### config.mk
export PLATFORM = asap7
export DESIGN_NAME = serial_deserializer_d
export DESIGN_NICKNAME = d
export VERILOG_FILES = /design/src/rtl/serial_deserializer_d_pkg.sv /design/src/rtl/flipflop_d_arst.sv /design/src/rtl/serial_deserializer_d.sv
export SDC_FILE = /design/constraint.sdc
export NUM_CORES = 1
export LEC_CHECK = 0
export BUFFER_PORTS_ARGS = -buffer_cell BUFx2_ASAP7_75t_R
export CAP_MARGIN = 40
export CELL_PAD_IN_SITES_DETAIL_PLACEMENT = 1
export CELL_PAD_IN_SITES_GLOBAL_PLACEMENT = 2
export CORE_MARGIN = 0.75
export CORE_UTILIZATION = 30
export CORNER = TC
export DETAILED_ROUTE_END_ITERATION = 6
export GPL_ROUTABILITY_DRIVEN = 0
export PLACE_DENSITY = 0.75
export SLEW_MARGIN = 10
export SYNTH_ARGS = -nofsm -noshare
export SYNTH_HDL_FRONTEND = slang
export SYNTH_HIERARCHICAL = 1
export SYNTH_MINIMUM_KEEP_SIZE = 0
export SYNTH_SLANG_ARGS = --single-unit
### constraint.sdc
# times in ps, capacitances in fF
create_clock -name clk -period 290 [get_ports clk]
set_clock_uncertainty 15 [all_clocks]
set_input_delay 58 -clock clk [delete_from_list [all_inputs] [get_ports clk]]
set_output_delay 58 -clock clk [all_outputs]
set_load 2 [all_outputs]
### src/rtl/serial_deserializer_d_pkg.sv
// Shared types and constants for the serial deserializer.
package serial_deserializer_d_pkg;

  // Default word length in bits.
  localparam int DEFAULT_WIDTH = 8;

  // Widest word the debug view can carry, and the matching counter width.
  localparam int DBG_SR_W  = 16;
  localparam int DBG_CNT_W = 5;

  // Frame state: IDLE waits for a start, SHIFT is collecting bits.
  typedef enum logic {
    ST_IDLE  = 1'b0,
    ST_SHIFT = 1'b1
  } state_e;

  // Internal state made visible for checkers and debug.
  typedef struct packed {
    state_e                 state;
    logic [DBG_CNT_W-1:0]   cnt;
    logic [DBG_SR_W-1:0]    sr;
  } dbg_t;

  // Bit counter width: wide enough to hold the value WIDTH.
  function automatic int cnt_width(input int width);
    return $clog2(width + 1);
  endfunction

endpackage

### src/rtl/flipflop_d_arst.sv
// D flip-flop with load enable and asynchronous active-low clear.
module flipflop_d_arst (
  input  logic d,
  input  logic en,
  input  logic clk,
  input  logic rst_n,
  output logic q,
  output logic q_inverse
);

  // Storage: clear on reset, load d when enabled.
  always_ff @(posedge clk or negedge rst_n) begin
    if (!rst_n) begin
      q <= 1'b0;
    end else if (en) begin
      q <= d;
    end
  end

  assign q_inverse = ~q;

endmodule

### src/rtl/serial_deserializer_d.sv
// Serial-to-parallel converter with frame sync, gap tolerance and abort
// detection. Datapath is a chain of enable flops; control is behavioural.
//
// Handshake: din/start are consumed only on rising edges where din_valid is
// high; there is no back-pressure. dout_valid and frame_err are single-cycle
// registered pulses; dout holds the last completed word until replaced.
module serial_deserializer_d
  import serial_deserializer_d_pkg::*;
#(
  parameter int WIDTH     = DEFAULT_WIDTH,
  parameter bit MSB_FIRST = 1'b1
) (
  input  logic             clk,
  input  logic             rst_n,
  input  logic             din,
  input  logic             din_valid,
  input  logic             start,
  output logic [WIDTH-1:0] dout,
  output logic             dout_valid,
  output logic             busy,
  output logic             frame_err,
  output dbg_t             dbg
);

  localparam int CW = cnt_width(WIDTH);

  state_e           state_q, state_d;
  logic [CW-1:0]    cnt_q, cnt_d;
  logic [WIDTH-1:0] dout_q, dout_d;
  logic             dout_valid_q, dout_valid_d;
  logic             busy_q, busy_d;
  logic             frame_err_q, frame_err_d;

  logic [WIDTH-1:0] sr_q, sr_qn, sr_d;
  logic             sr_en;
  logic [WIDTH-1:0] sr_shift, sr_first;

  // Shift register: one enable flop per bit, all loaded together.
  for (genvar i = 0; i < WIDTH; i++) begin : g_sr
    flipflop_d_arst u_ff (
      .d         (sr_d[i]),
      .en        (sr_en),
      .clk       (clk),
      .rst_n     (rst_n),
      .q         (sr_q[i]),
      .q_inverse (sr_qn[i])
    );
  end

  // Candidate shift-register values: continue a frame, or begin a fresh one
  // with only the new bit present so no stale bits survive an abort.
  always_comb begin
    sr_shift = sr_q;
    sr_first = '0;
    if (MSB_FIRST) begin
      sr_shift = {sr_q[WIDTH-2:0], din};
      sr_first = {{(WIDTH-1){1'b0}}, din};
    end else begin
      sr_shift = {din, sr_q[WIDTH-1:1]};
      sr_first = {din, {(WIDTH-1){1'b0}}};
    end
  end

  // Next-state and output logic for the IDLE/SHIFT controller.
  always_comb begin
    state_d      = state_q;
    cnt_d        = cnt_q;
    dout_d       = dout_q;
    dout_valid_d = 1'b0;
    frame_err_d  = 1'b0;
    sr_en        = 1'b0;
    sr_d         = sr_shift;
    unique case (state_q)
      ST_IDLE: begin
        if (din_valid && start) begin
          sr_en   = 1'b1;
          sr_d    = sr_first;
          cnt_d   = CW'(1);
          state_d = ST_SHIFT;
        end
      end
      ST_SHIFT: begin
        if (din_valid) begin
          sr_en = 1'b1;
          if (start) begin
            // New sync inside a frame: drop the partial word and restart.
            sr_d        = sr_first;
            cnt_d       = CW'(1);
            frame_err_d = 1'b1;
          end else if (cnt_q == CW'(WIDTH - 1)) begin
            // This edge samples the last bit; publish the whole word now.
            dout_d       = sr_shift;
            dout_valid_d = 1'b1;
            cnt_d        = '0;
            state_d      = ST_IDLE;
          end else begin
            cnt_d = cnt_q + CW'(1);
          end
        end
      end
      default: begin
        state_d = ST_IDLE;
        cnt_d   = '0;
      end
    endcase
    busy_d = (state_d == ST_SHIFT);
  end

  // Control and output registers.
  always_ff @(posedge clk or negedge rst_n) begin
    if (!rst_n) begin
      state_q      <= ST_IDLE;
      cnt_q        <= '0;
      dout_q       <= '0;
      dout_valid_q <= 1'b0;
      busy_q       <= 1'b0;
      frame_err_q  <= 1'b0;
    end else begin
      state_q      <= state_d;
      cnt_q        <= cnt_d;
      dout_q       <= dout_d;
      dout_valid_q <= dout_valid_d;
      busy_q       <= busy_d;
      frame_err_q  <= frame_err_d;
    end
  end

  assign dout       = dout_q;
  assign dout_valid = dout_valid_q;
  assign busy       = busy_q;
  assign frame_err  = frame_err_q;

  // Debug view; the register image is rebuilt from the complementary flop
  // outputs so both outputs of every cell are observable.
  always_comb begin
    dbg       = '0;
    dbg.state = state_q;
    dbg.cnt   = DBG_CNT_W'(cnt_q);
    dbg.sr    = DBG_SR_W'(~sr_qn);
  end

endmodule

* Word level (Yosys, flattened, before mapping)
Cells that the tools add are included.
** Operators by class
- Add/subtract/negate cells :: 1
- Equal/unequal tests :: 3
- Mux-type cells :: 23
- Bitwise gates (word level) :: 11
- Reduce and logical (&&, ||, !) cells :: 3
** Operators by type and width (count)
- $mux 8 :: 3
- $mux 4 :: 4
- $not 8->16 :: 1
- $pmux 8 s2 :: 1
- $mux 1 :: 12
- $not 1->1 :: 10
- $pmux 4 s2 :: 1
- $add 4x1->4 const B :: 1
- $eq 4x3->1 const B :: 1
- $ne 2x2->1 const B :: 2
- $pmux 1 s2 :: 2
- $reduce_and 4->1 :: 1
- $reduce_and 2->1 :: 1
- $logic_and 1x1->1 :: 1
** Word-level totals
- Flip-flop bits (word level) :: 23
- Output and inout port bits :: 33
- Logic and storage cells :: 54

* Depth between registers and ports, before layout
Gate-level depths: netlist of run 1.
- Word-level depth :: 5
- Depth in mapped cells :: 7
- Mapped depth without buffers :: 5

* Cells and area by module
Netlist of run 1, hierarchy kept.
** Modules (own cells, without submodules)
- serial_deserializer_d :: times used 1, cells each 97, area an instance 12.378 um^2
- flipflop_d_arst :: times used 8, cells each 5, area an instance 0.656 um^2

* Worst setup path before layout of run 1
OpenSTA, ideal clock, no wires.
- Kind :: register to register
- From :: reg cnt_q[0]
- To :: reg busy_q (netlist: busy)
- Library setup time :: 26.4 ps
- Data arrival time :: 184.3 ps
- Data required time :: 248.6 ps
- Slack :: 64.3 ps
- Cell stages (with the launch flop) :: 7
- Path buffers :: 1
- Clock period less this slack :: 225.7 ps
- Cells stage by stage :: DFFASRHQNx1 NOR3x2 AND3x1 BUFx6f NAND2x2 INVx5 AOI21x1
** On the way
- Word-level cells in the longest chain between the ends :: 5
** Ends and longest elaborated chain
- start, declared :: RTL line serial_deserializer_d.sv:28 : logic [CW-1:0] cnt_q, cnt_d;
- start signal, assigned :: RTL line serial_deserializer_d.sv:120 : cnt_q <= cnt_d;
- $eq 4x3->1 :: RTL line serial_deserializer_d.sv:90 : end else if (cnt_q == CW'(WIDTH - 1)) begin
- $mux 1 :: RTL line serial_deserializer_d.sv:90
- $mux 1 :: RTL line serial_deserializer_d.sv:85 : if (start) begin
- $mux 1 :: RTL line serial_deserializer_d.sv:83 : if (din_valid) begin
- $pmux 1 s2 :: RTL line serial_deserializer_d.sv:73 : unique case (state_q)
- via busy_d :: RTL line serial_deserializer_d.sv:31 : logic busy_q, busy_d;
- end signal, assigned :: RTL line serial_deserializer_d.sv:123 : busy_q <= busy_d;
- end, declared :: RTL line serial_deserializer_d.sv:31
The timed path passes the listed nets, and every way through them passes these cells.
A chain may end at the register's enable or synchronous reset.

* Worst setup path in the final report of run 1
- From :: reg busy_q (netlist: busy)
- To :: out busy
** RTL lines
- end, declared :: RTL line serial_deserializer_d.sv:20 : output logic busy,
No word-level cell between the ends.

==> results_dict.tcl, run 1 <==
set metrics [dict create \
    final-hold-violation-count 0 \
    fin_crit_sh_pct 94.7 \
    postPlaceCellArea_sq_um 21.1 \
    portBuffers 28 \
    cp.required_ps 217 \
    htreeDepth 1 \
    fin_crit_ps 275 \
    power_leakage_nw 14.1 \
    diodes 0 \
    maxSlewHeadroom_pct 66.6 \
    cp_data_arrival_time_ps 202 \
    fmax_ghz 3.64 \
    regArea_sq_um 8.72 \
    clkTransAtPathRegs_ps 37 \
    layout-drive-gt1-share_pct 33.3 \
    slew_viol_final 0 \
    via_per_inst 4.94 \
    die-area_sq_um 83.8 \
    hold_class "in -> async" \
    cts_resized 0 \
    die_x_microns 9.16 \
    setup_viol 0 \
    worstMarginPinSlew_ps 107 \
    slowest_stage "DFFASRHQNx1" \
    postCtsSetupRepairBufs 0 \
    nets 183 \
    dr.first_iter.drc_count 5 \
    gr-usage-all-layers_pct 4.91 \
    clock_sinks 23 \
    cts_buffer_depth 2 \
    dp_hpwl_microns 248 \
    n_fill_cell 388 \
    grt_pass1_vias 1170 \
    max_cap_violations 0 \
    cts_root_buf "BUFx2" \
    yosys_warnings 40 \
    status "finished clean" \
    vdd_drop_max_v 0.00212 \
    end_kind "output pin" \
    wirelength_microns 320 \
    ant_nets 0 \
    startpoint_type "flop" \
    num_vias 1152 \
    p_per_area_nw_per_um2 12700 \
    dp.cells 229 \
    die_h_microns 9.16 \
    setup_tns_ps 0 \
    netlist_area_sq_um 17.6 \
    io_pins 38 \
    ctsHoldBuffers 0 \
    grt_overflow 0 \
    start_util_pct 30.5 \
    insertion_delay_ps 48 \
    syn_inst 136 \
    rsz0062_at_grt "no" \
    path_max_fanout 5 \
    wire_per_inst_microns 1.37 \
    fin_cells 233 \
    slowest_delay_ps 79 \
    cts_buffers 3 \
    grt_max_degree 24 \
    cts_tree "built" \
    avgSynthCellArea_sq_um 0.129 \
    path_class "reg -> out" \
    core_sq_um 57.6 \
    drc 0 \
    crit_chain "BUFx3 > INVx1 > BUFx2" \
    multi_input_area_sq_um 5.69 \
    num_rows 28 \
    final_cell_area_sq_um 21.4 \
    whs_ps 3.90 \
    syn2layout_area_growth_pct 21.5 \
    grt_pass1_wl_microns 535 \
    first_pass_iters 2 \
]
metal layers:
metal | wire length [microns] | track usage, %
M2 | 124 | 10.1
M3 | 154 | 9.70
M4 | 22 | 1.44
M5 | 19 | 2.81
M6 | 0 | 0
M7 | 0 | 0
worst paths after layout:
kind | slack [ps] | cells past startpoint | from | to
min in group clk | 13 | 2 | din | dout[0]$_DFFE_PN0P_
setup / recovery | 15 | 3 | busy$_DFF_PN0_ | busy
setup reg to reg | 30 | 4 | cnt_q[1]$_DFFE_PN0P_ | dout[4]$_DFFE_PN0P_
max in group asynchronous | 229 | 1 | rst_n | cnt_q[1]$_DFFE_PN0P_
hold reg to reg | 50 | 1 | cnt_q[3]$_DFFE_PN0P_ | cnt_q[3]$_DFFE_PN0P_
hold / removal | 4 | 1 | rst_n | g_sr[5].u_ff/q$_DFFE_PN0P_
state kept, by name, summed over array words and instances (netlist names):
signal / flops
dout: 8
dout_valid: 1
busy: 1
cnt_q: 4
g_sr.u_ff/q: 8
frame_err: 1
area by class of cell:
cell class	count	area share, %
clock buffers	4	1.37
inverters	33	7.03
multi-input cells	56	26.6
flip-flops and latches	23	40.8
well taps	56	7.65
tie cells	32	6.55
repair buffers	29	9.97
where the power goes:
part / leakage [nW] / switching [mW] / internal [mW]
sequential: 3.61 / 0.0157 / 0.101
combinational: 10.3 / 0.0604 / 0.0532
clock: 0.273 / 0.0271 / 0.0141
per-stage QoR:
step / util [%] / setup slack, ps / power [mW]
after floorplan: - / 64.3 / 0.204
after global placement: 36.6 / 37.8 / 0.233
after detailed placement: 36.6 / 32.9 / 0.235
after CTS: 37.1 / 11.9 / 0.276
after global routing: 37.1 / 5.10 / 0.285
final: 37.1 / 15.3 / 0.272
cells in the final DEF (no fill, tap or decap), types with 2 or more instances in the layout:
cell type	n
OA21x2	4
NOR2x1	10
AOI21x1	2
AO21x2	8
INVx1	32
AO21x1	9
AND2x2	7
AND3x1	7
BUFx2	32
TIEHIx1	31
DFFASRHQNx1	23
worst max-delay path, delay by kind of cell, from the launching register on:
family / cells / cell delay [ps]
buf+inv: 3 / 74
flops: 1 / 79
No activity file was read; power rests on OpenSTA's default activity.
==> inputs of run 2 (changes only) <==
Settings changed: BUFFER_PORTS_ARGS -buffer_cell BUFx2_ASAP7_75t_R to -buffer_cell BUFx4_ASAP7_75t_R.
==> results_dict.tcl, run 2 (same netlist as run 1, synthesis figures left out) <==
set metrics [dict create \
    die-area_sq_um 83.8 \
    fin_ws_ps 9.11 \
    grtUsagem2_pct 10.8 \
    path_class "reg -> out" \
    via_per_inst 4.96 \
    die_h_microns 9.16 \
    max_cap_violations 0 \
    portBuffers 28 \
    rsz0062_at_grt "no" \
    cp-startpoint "busy$_DFF_PN0_" \
    fmax_ghz 3.56 \
    clkTransAtPathRegs_ps 38 \
    p_sw_mw 0.103 \
    postPlaceCellArea_sq_um 21.9 \
    grt_overflow 0 \
    dr.first_iter.drc_count 4 \
    slowest_stage "DFFASRHQNx1" \
    ant_nets 0 \
    wirelength_microns 320 \
    drc 0 \
    p_per_area_nw_per_um2 12900 \
    slowest_delay_ps 80 \
    grt_pass1_vias 1188 \
    first_pass_iters 3 \
    start_util_pct 30.5 \
    worstMarginPinSlew_ps 83.4 \
    postCtsSetupRepairBufs 0 \
    fin_crit_sh_pct 96.9 \
    gr-usage-all-layers_pct 4.93 \
    num_rows 28 \
    path_max_fanout 5 \
    cts_buffer_depth 2 \
    wire_per_inst_microns 1.37 \
    status "finished clean" \
    die_x_microns 9.16 \
    critical_path.top_delay_family "flip-flops" \
    grt_pass1_wl_microns 528 \
    cts_tree "built" \
    place_worst_setup_slack_ps 33.0 \
    fin_crit_ps 281 \
    core_sq_um 57.6 \
    grt_busiest_layer "M2" \
    cts_root_buf "BUFx2" \
    cts_resized 0 \
    final_common_cell "INVx1" \
    use_m4_pct 0.959 \
    htreeDepth 1 \
    layout-drive-gt1-share_pct 33.7 \
    syn2layout_area_growth_pct 26.5 \
    cp.buffers_inverters 3 \
    use_m3_pct 9.45 \
    diodes 0 \
    startpoint_type "flop" \
    reg2reg_from "cnt_q[0]$_DFFE_PN0P_" \
    maxSlewHeadroom_pct 73.9 \
    vdd_drop_max_v 0.00171 \
    power_leakage_nw 16.3 \
    clock_sinks 23 \
    insertion_delay_ps 48 \
    swShare_pct 36.0 \
    pwr-share-clk_pct 14.6 \
    hold_class "in -> async" \
    final-hold-violation-count 0 \
    setup_viol 0 \
    final_cell_area_sq_um 22.2 \
    crit_chain "BUFx3 > INVx1 > BUFx4" \
    final_cell_mix "INVx1, TIEHIx1, BUFx4, DFFASRHQNx1, NOR2x1" \
    cp.required_ps 217 \
    combPwrFrac_pct 44.6 \
    p_int_mw 0.183 \
    grt_max_degree 24 \
    seqPwrFrac_pct 40.8 \
    setup_tns_ps 0 \
    cts_buffers 3 \
    cp_data_arrival_time_ps 208 \
    dp_hpwl_microns 247 \
    num_vias 1160 \
    slew_viol_final 0 \
    nets 184 \
    end_kind "output pin" \
    io_pins 38 \
]
run 2: what timing repair did:
item	4_1_cts	5_1_grt
endpoints found under the setup margin	0	0
hold buffers	1	0
endpoints found under the hold margin	23	0
run 2: power by group through the flow:
stage	registers [mW]	clock network, mW	logic (mW)
detailed placement	0.120	0	0.129
global placement	0.119	0	0.128
global route	0.118	0.0464	0.135
finish	0.117	0.0418	0.128
CTS	0.117	0.0432	0.130
floorplan	0.118	0	0.0859
run 2: worst paths after layout:
path,to,slack [ps],cells after the start
max,busy,9,3
min,g_sr[5].u_ff/q$_DFFE_PN0P_,11,2
max reg2reg,dout[4]$_DFFE_PN0P_,29,4
min reg2reg,cnt_q[3]$_DFFE_PN0P_,49,1
max in group asynchronous,cnt_q[1]$_DFFE_PN0P_,228,2
min in group clk,cnt_q[3]$_DFFE_PN0P_,17,2
run 2: final cells by class:
type                       instances  area, sq um
sequential                        23         8.72
multi-input combinational         56         5.69
clock buffer                       4        0.292
timing repair buffer              30         3.02
fill                             371         35.3
inverter                          33         1.50
tie                               32         1.40
tap                               56         1.63
run 2: stage by stage:
| stage | util [%] | power [mW] | hold slack [ps] | std cells |
|---|---|---|---|---|
| CTS | 38.7 | 0.290 | 9.90 | 234 |
| global route | 38.7 | 0.300 | 9.49 | 234 |
| finish | 38.7 | 0.287 | 10.7 | 234 |
| detailed placement | 38.0 | 0.249 | 52.5 | 229 |
| global placement | 38.0 | 0.247 | 51.2 | 229 |
| floorplan | - | 0.204 | 21.8 | 158 |
run 2: routing by layer:
layer / routed length [microns] / vias to the layer above
M7: 0 / -
M1: - / 441
M4: 20 / 26
M3: 149 / 62
M6: 0 / 0
M5: 18 / 0
M2: 132 / 631
==> inputs of run 3 (changes only) <==
Settings changed: CORE_ASPECT_RATIO set to 1.25, CTS_BUF_LIST set to BUFx2_ASAP7_75t_R, CTS_CLUSTER_SIZE set to 8.
==> results_dict.tcl, run 3 (same netlist as run 1, synthesis figures left out) <==
set metrics [dict create \
    p_per_area_nw_per_um2 12700 \
    clock_sinks 23 \
    via_per_inst 4.68 \
    htreeDepth 1 \
    setup_viol 0 \
    final_cell_area_sq_um 22.5 \
    final_cell_mix "INVx1, TIEHIx1, BUFx4, DFFASRHQNx1, NOR2x1" \
    power_leakage_nw 16.4 \
    end_kind "flop" \
    grt_overflow 0 \
    reg2reg_from "cnt_q[0]$_DFFE_PN0P_" \
    die-area_sq_um 84.0 \
    grt_busiest_layer "M3" \
    start_util_pct 30.9 \
    grtUsagem2_pct 9.75 \
    fin_crit_sh_pct 92.6 \
    multi_input_area_sq_um 5.69 \
    regArea_sq_um 8.72 \
    cp-startpoint "cnt_q[0]$_DFFE_PN0P_" \
    final-hold-violation-count 0 \
    rsz0062_at_grt "no" \
    grt_pass1_vias 1213 \
    status "finished clean" \
    slowest_delay_ps 87 \
    cp.required_ps 308 \
    slew_viol_final 0 \
    maxSlewHeadroom_pct 72.7 \
    die_x_microns 8.35 \
    num_vias 1128 \
    use_m3_pct 10.5 \
    worstMarginPinSlew_ps 87.4 \
    wire_per_inst_microns 1.32 \
    dp_hpwl_microns 242 \
    die_h_microns 10.1 \
    vdd_drop_max_v 0.00174 \
    fin_crit_ps 269 \
    fmax_ghz 3.72 \
    nets 185 \
    cts_buffer_depth 2 \
    path_class "reg -> reg" \
    clkTransAtPathRegs_ps 40 \
    setup_tns_ps 0 \
    ant_nets 0 \
    cp.buffers_inverters 0 \
    rrSetupSlack_ps 21 \
    gr-usage-all-layers_pct 5.01 \
    grt_max_degree 24 \
    dr.first_iter.drc_count 0 \
    first_pass_iters 1 \
    startpoint_type "flop" \
    portBuffers 28 \
    syn2layout_area_growth_pct 27.9 \
    cts_root_buf "BUFx2" \
    io_pins 38 \
    critical_path.top_delay_family "simple AND/OR/NAND/NOR gates" \
    path_max_fanout 10 \
    max_cap_violations 0 \
    num_rows 31 \
    cts_tree "built" \
    crit_chain "NOR3x2 > AND3x1 > NAND2x2 > OA21x2" \
    n_fill_cell 369 \
    cp_data_arrival_time_ps 287 \
    cts_buffers 3 \
    diodes 0 \
    postPlaceCellArea_sq_um 22.1 \
    insertion_delay_ps 48 \
    hold_class "in -> async" \
    core_sq_um 56.9 \
    drc 0 \
    layout-drive-gt1-share_pct 34.1 \
    slowest_stage "DFFASRHQNx1" \
    grt_pass1_wl_microns 524 \
    wirelength_microns 319 \
    use_m4_pct 1.56 \
    final_common_cell "INVx1" \
]
[run 3: cell types whose count changed in the layout (fill, tap and decap cells not counted), sizes merged]
cell / previous run / this run
INV: 33 / 34
[run 3: power by group]
part           switching, mW  internal [mW]
sequential            0.0155          0.101
clock                 0.0286         0.0117
combinational         0.0607         0.0689
[run 3: worst paths after layout]
kind / cells after the start / end
hold reg to reg: 1 / cnt_q[3]$_DFFE_PN0P_
setup reg to reg: 4 / dout[1]$_DFFE_PN0P_
max in group asynchronous: 2 / g_sr[2].u_ff/q$_DFFE_PN0P_
hold / removal: 2 / g_sr[5].u_ff/q$_DFFE_PN0P_
min in group clk: 2 / cnt_q[3]$_DFFE_PN0P_
setup / recovery: 4 / dout[1]$_DFFE_PN0P_
[run 3: repair_timing]
action | in CTS | in global routing
hold buffers | 1 | 0
resized for setup | 0 | 0
endpoints found under the hold margin | 23 | 0
setup buffers | 0 | 1
setup endpoints to repair | 0 | 2
[run 3: per-stage QoR]
step / total power [mW] / std cells / hold WS, ps / util, % / worst slack (ps)
2_1_floorplan: 0.204 / 158 / 21.8 / - / 64.3
3_3_place_gp: 0.247 / 235 / 50.3 / 38.7 / 35.7
3_5_place_dp: 0.249 / 235 / 50.6 / 38.7 / 27.9
4_1_cts: 0.289 / 240 / 10.7 / 39.3 / 6.12
5_1_grt: 0.300 / 241 / 8.30 / 39.5 / 12.4
6_report: 0.286 / 241 / 10.3 / 39.5 / 21.5
[run 3: layout make-up]
cell class,count,share of cell area [%]
tap,62,8.04
timing repair buffer,31,13.8
multi-input combinational,56,25.3
clock inverter,1,0.259
clock buffer,3,0.972
tie,32,6.22
sequential,23,38.8
inverter,33,6.68
[run 3: routing by layer]
metal	vias up	routed length (microns)
M7	-	0
M6	0	0
M5	0	16
M4	20	25
M3	57	161
M2	608	115
M1	443	-
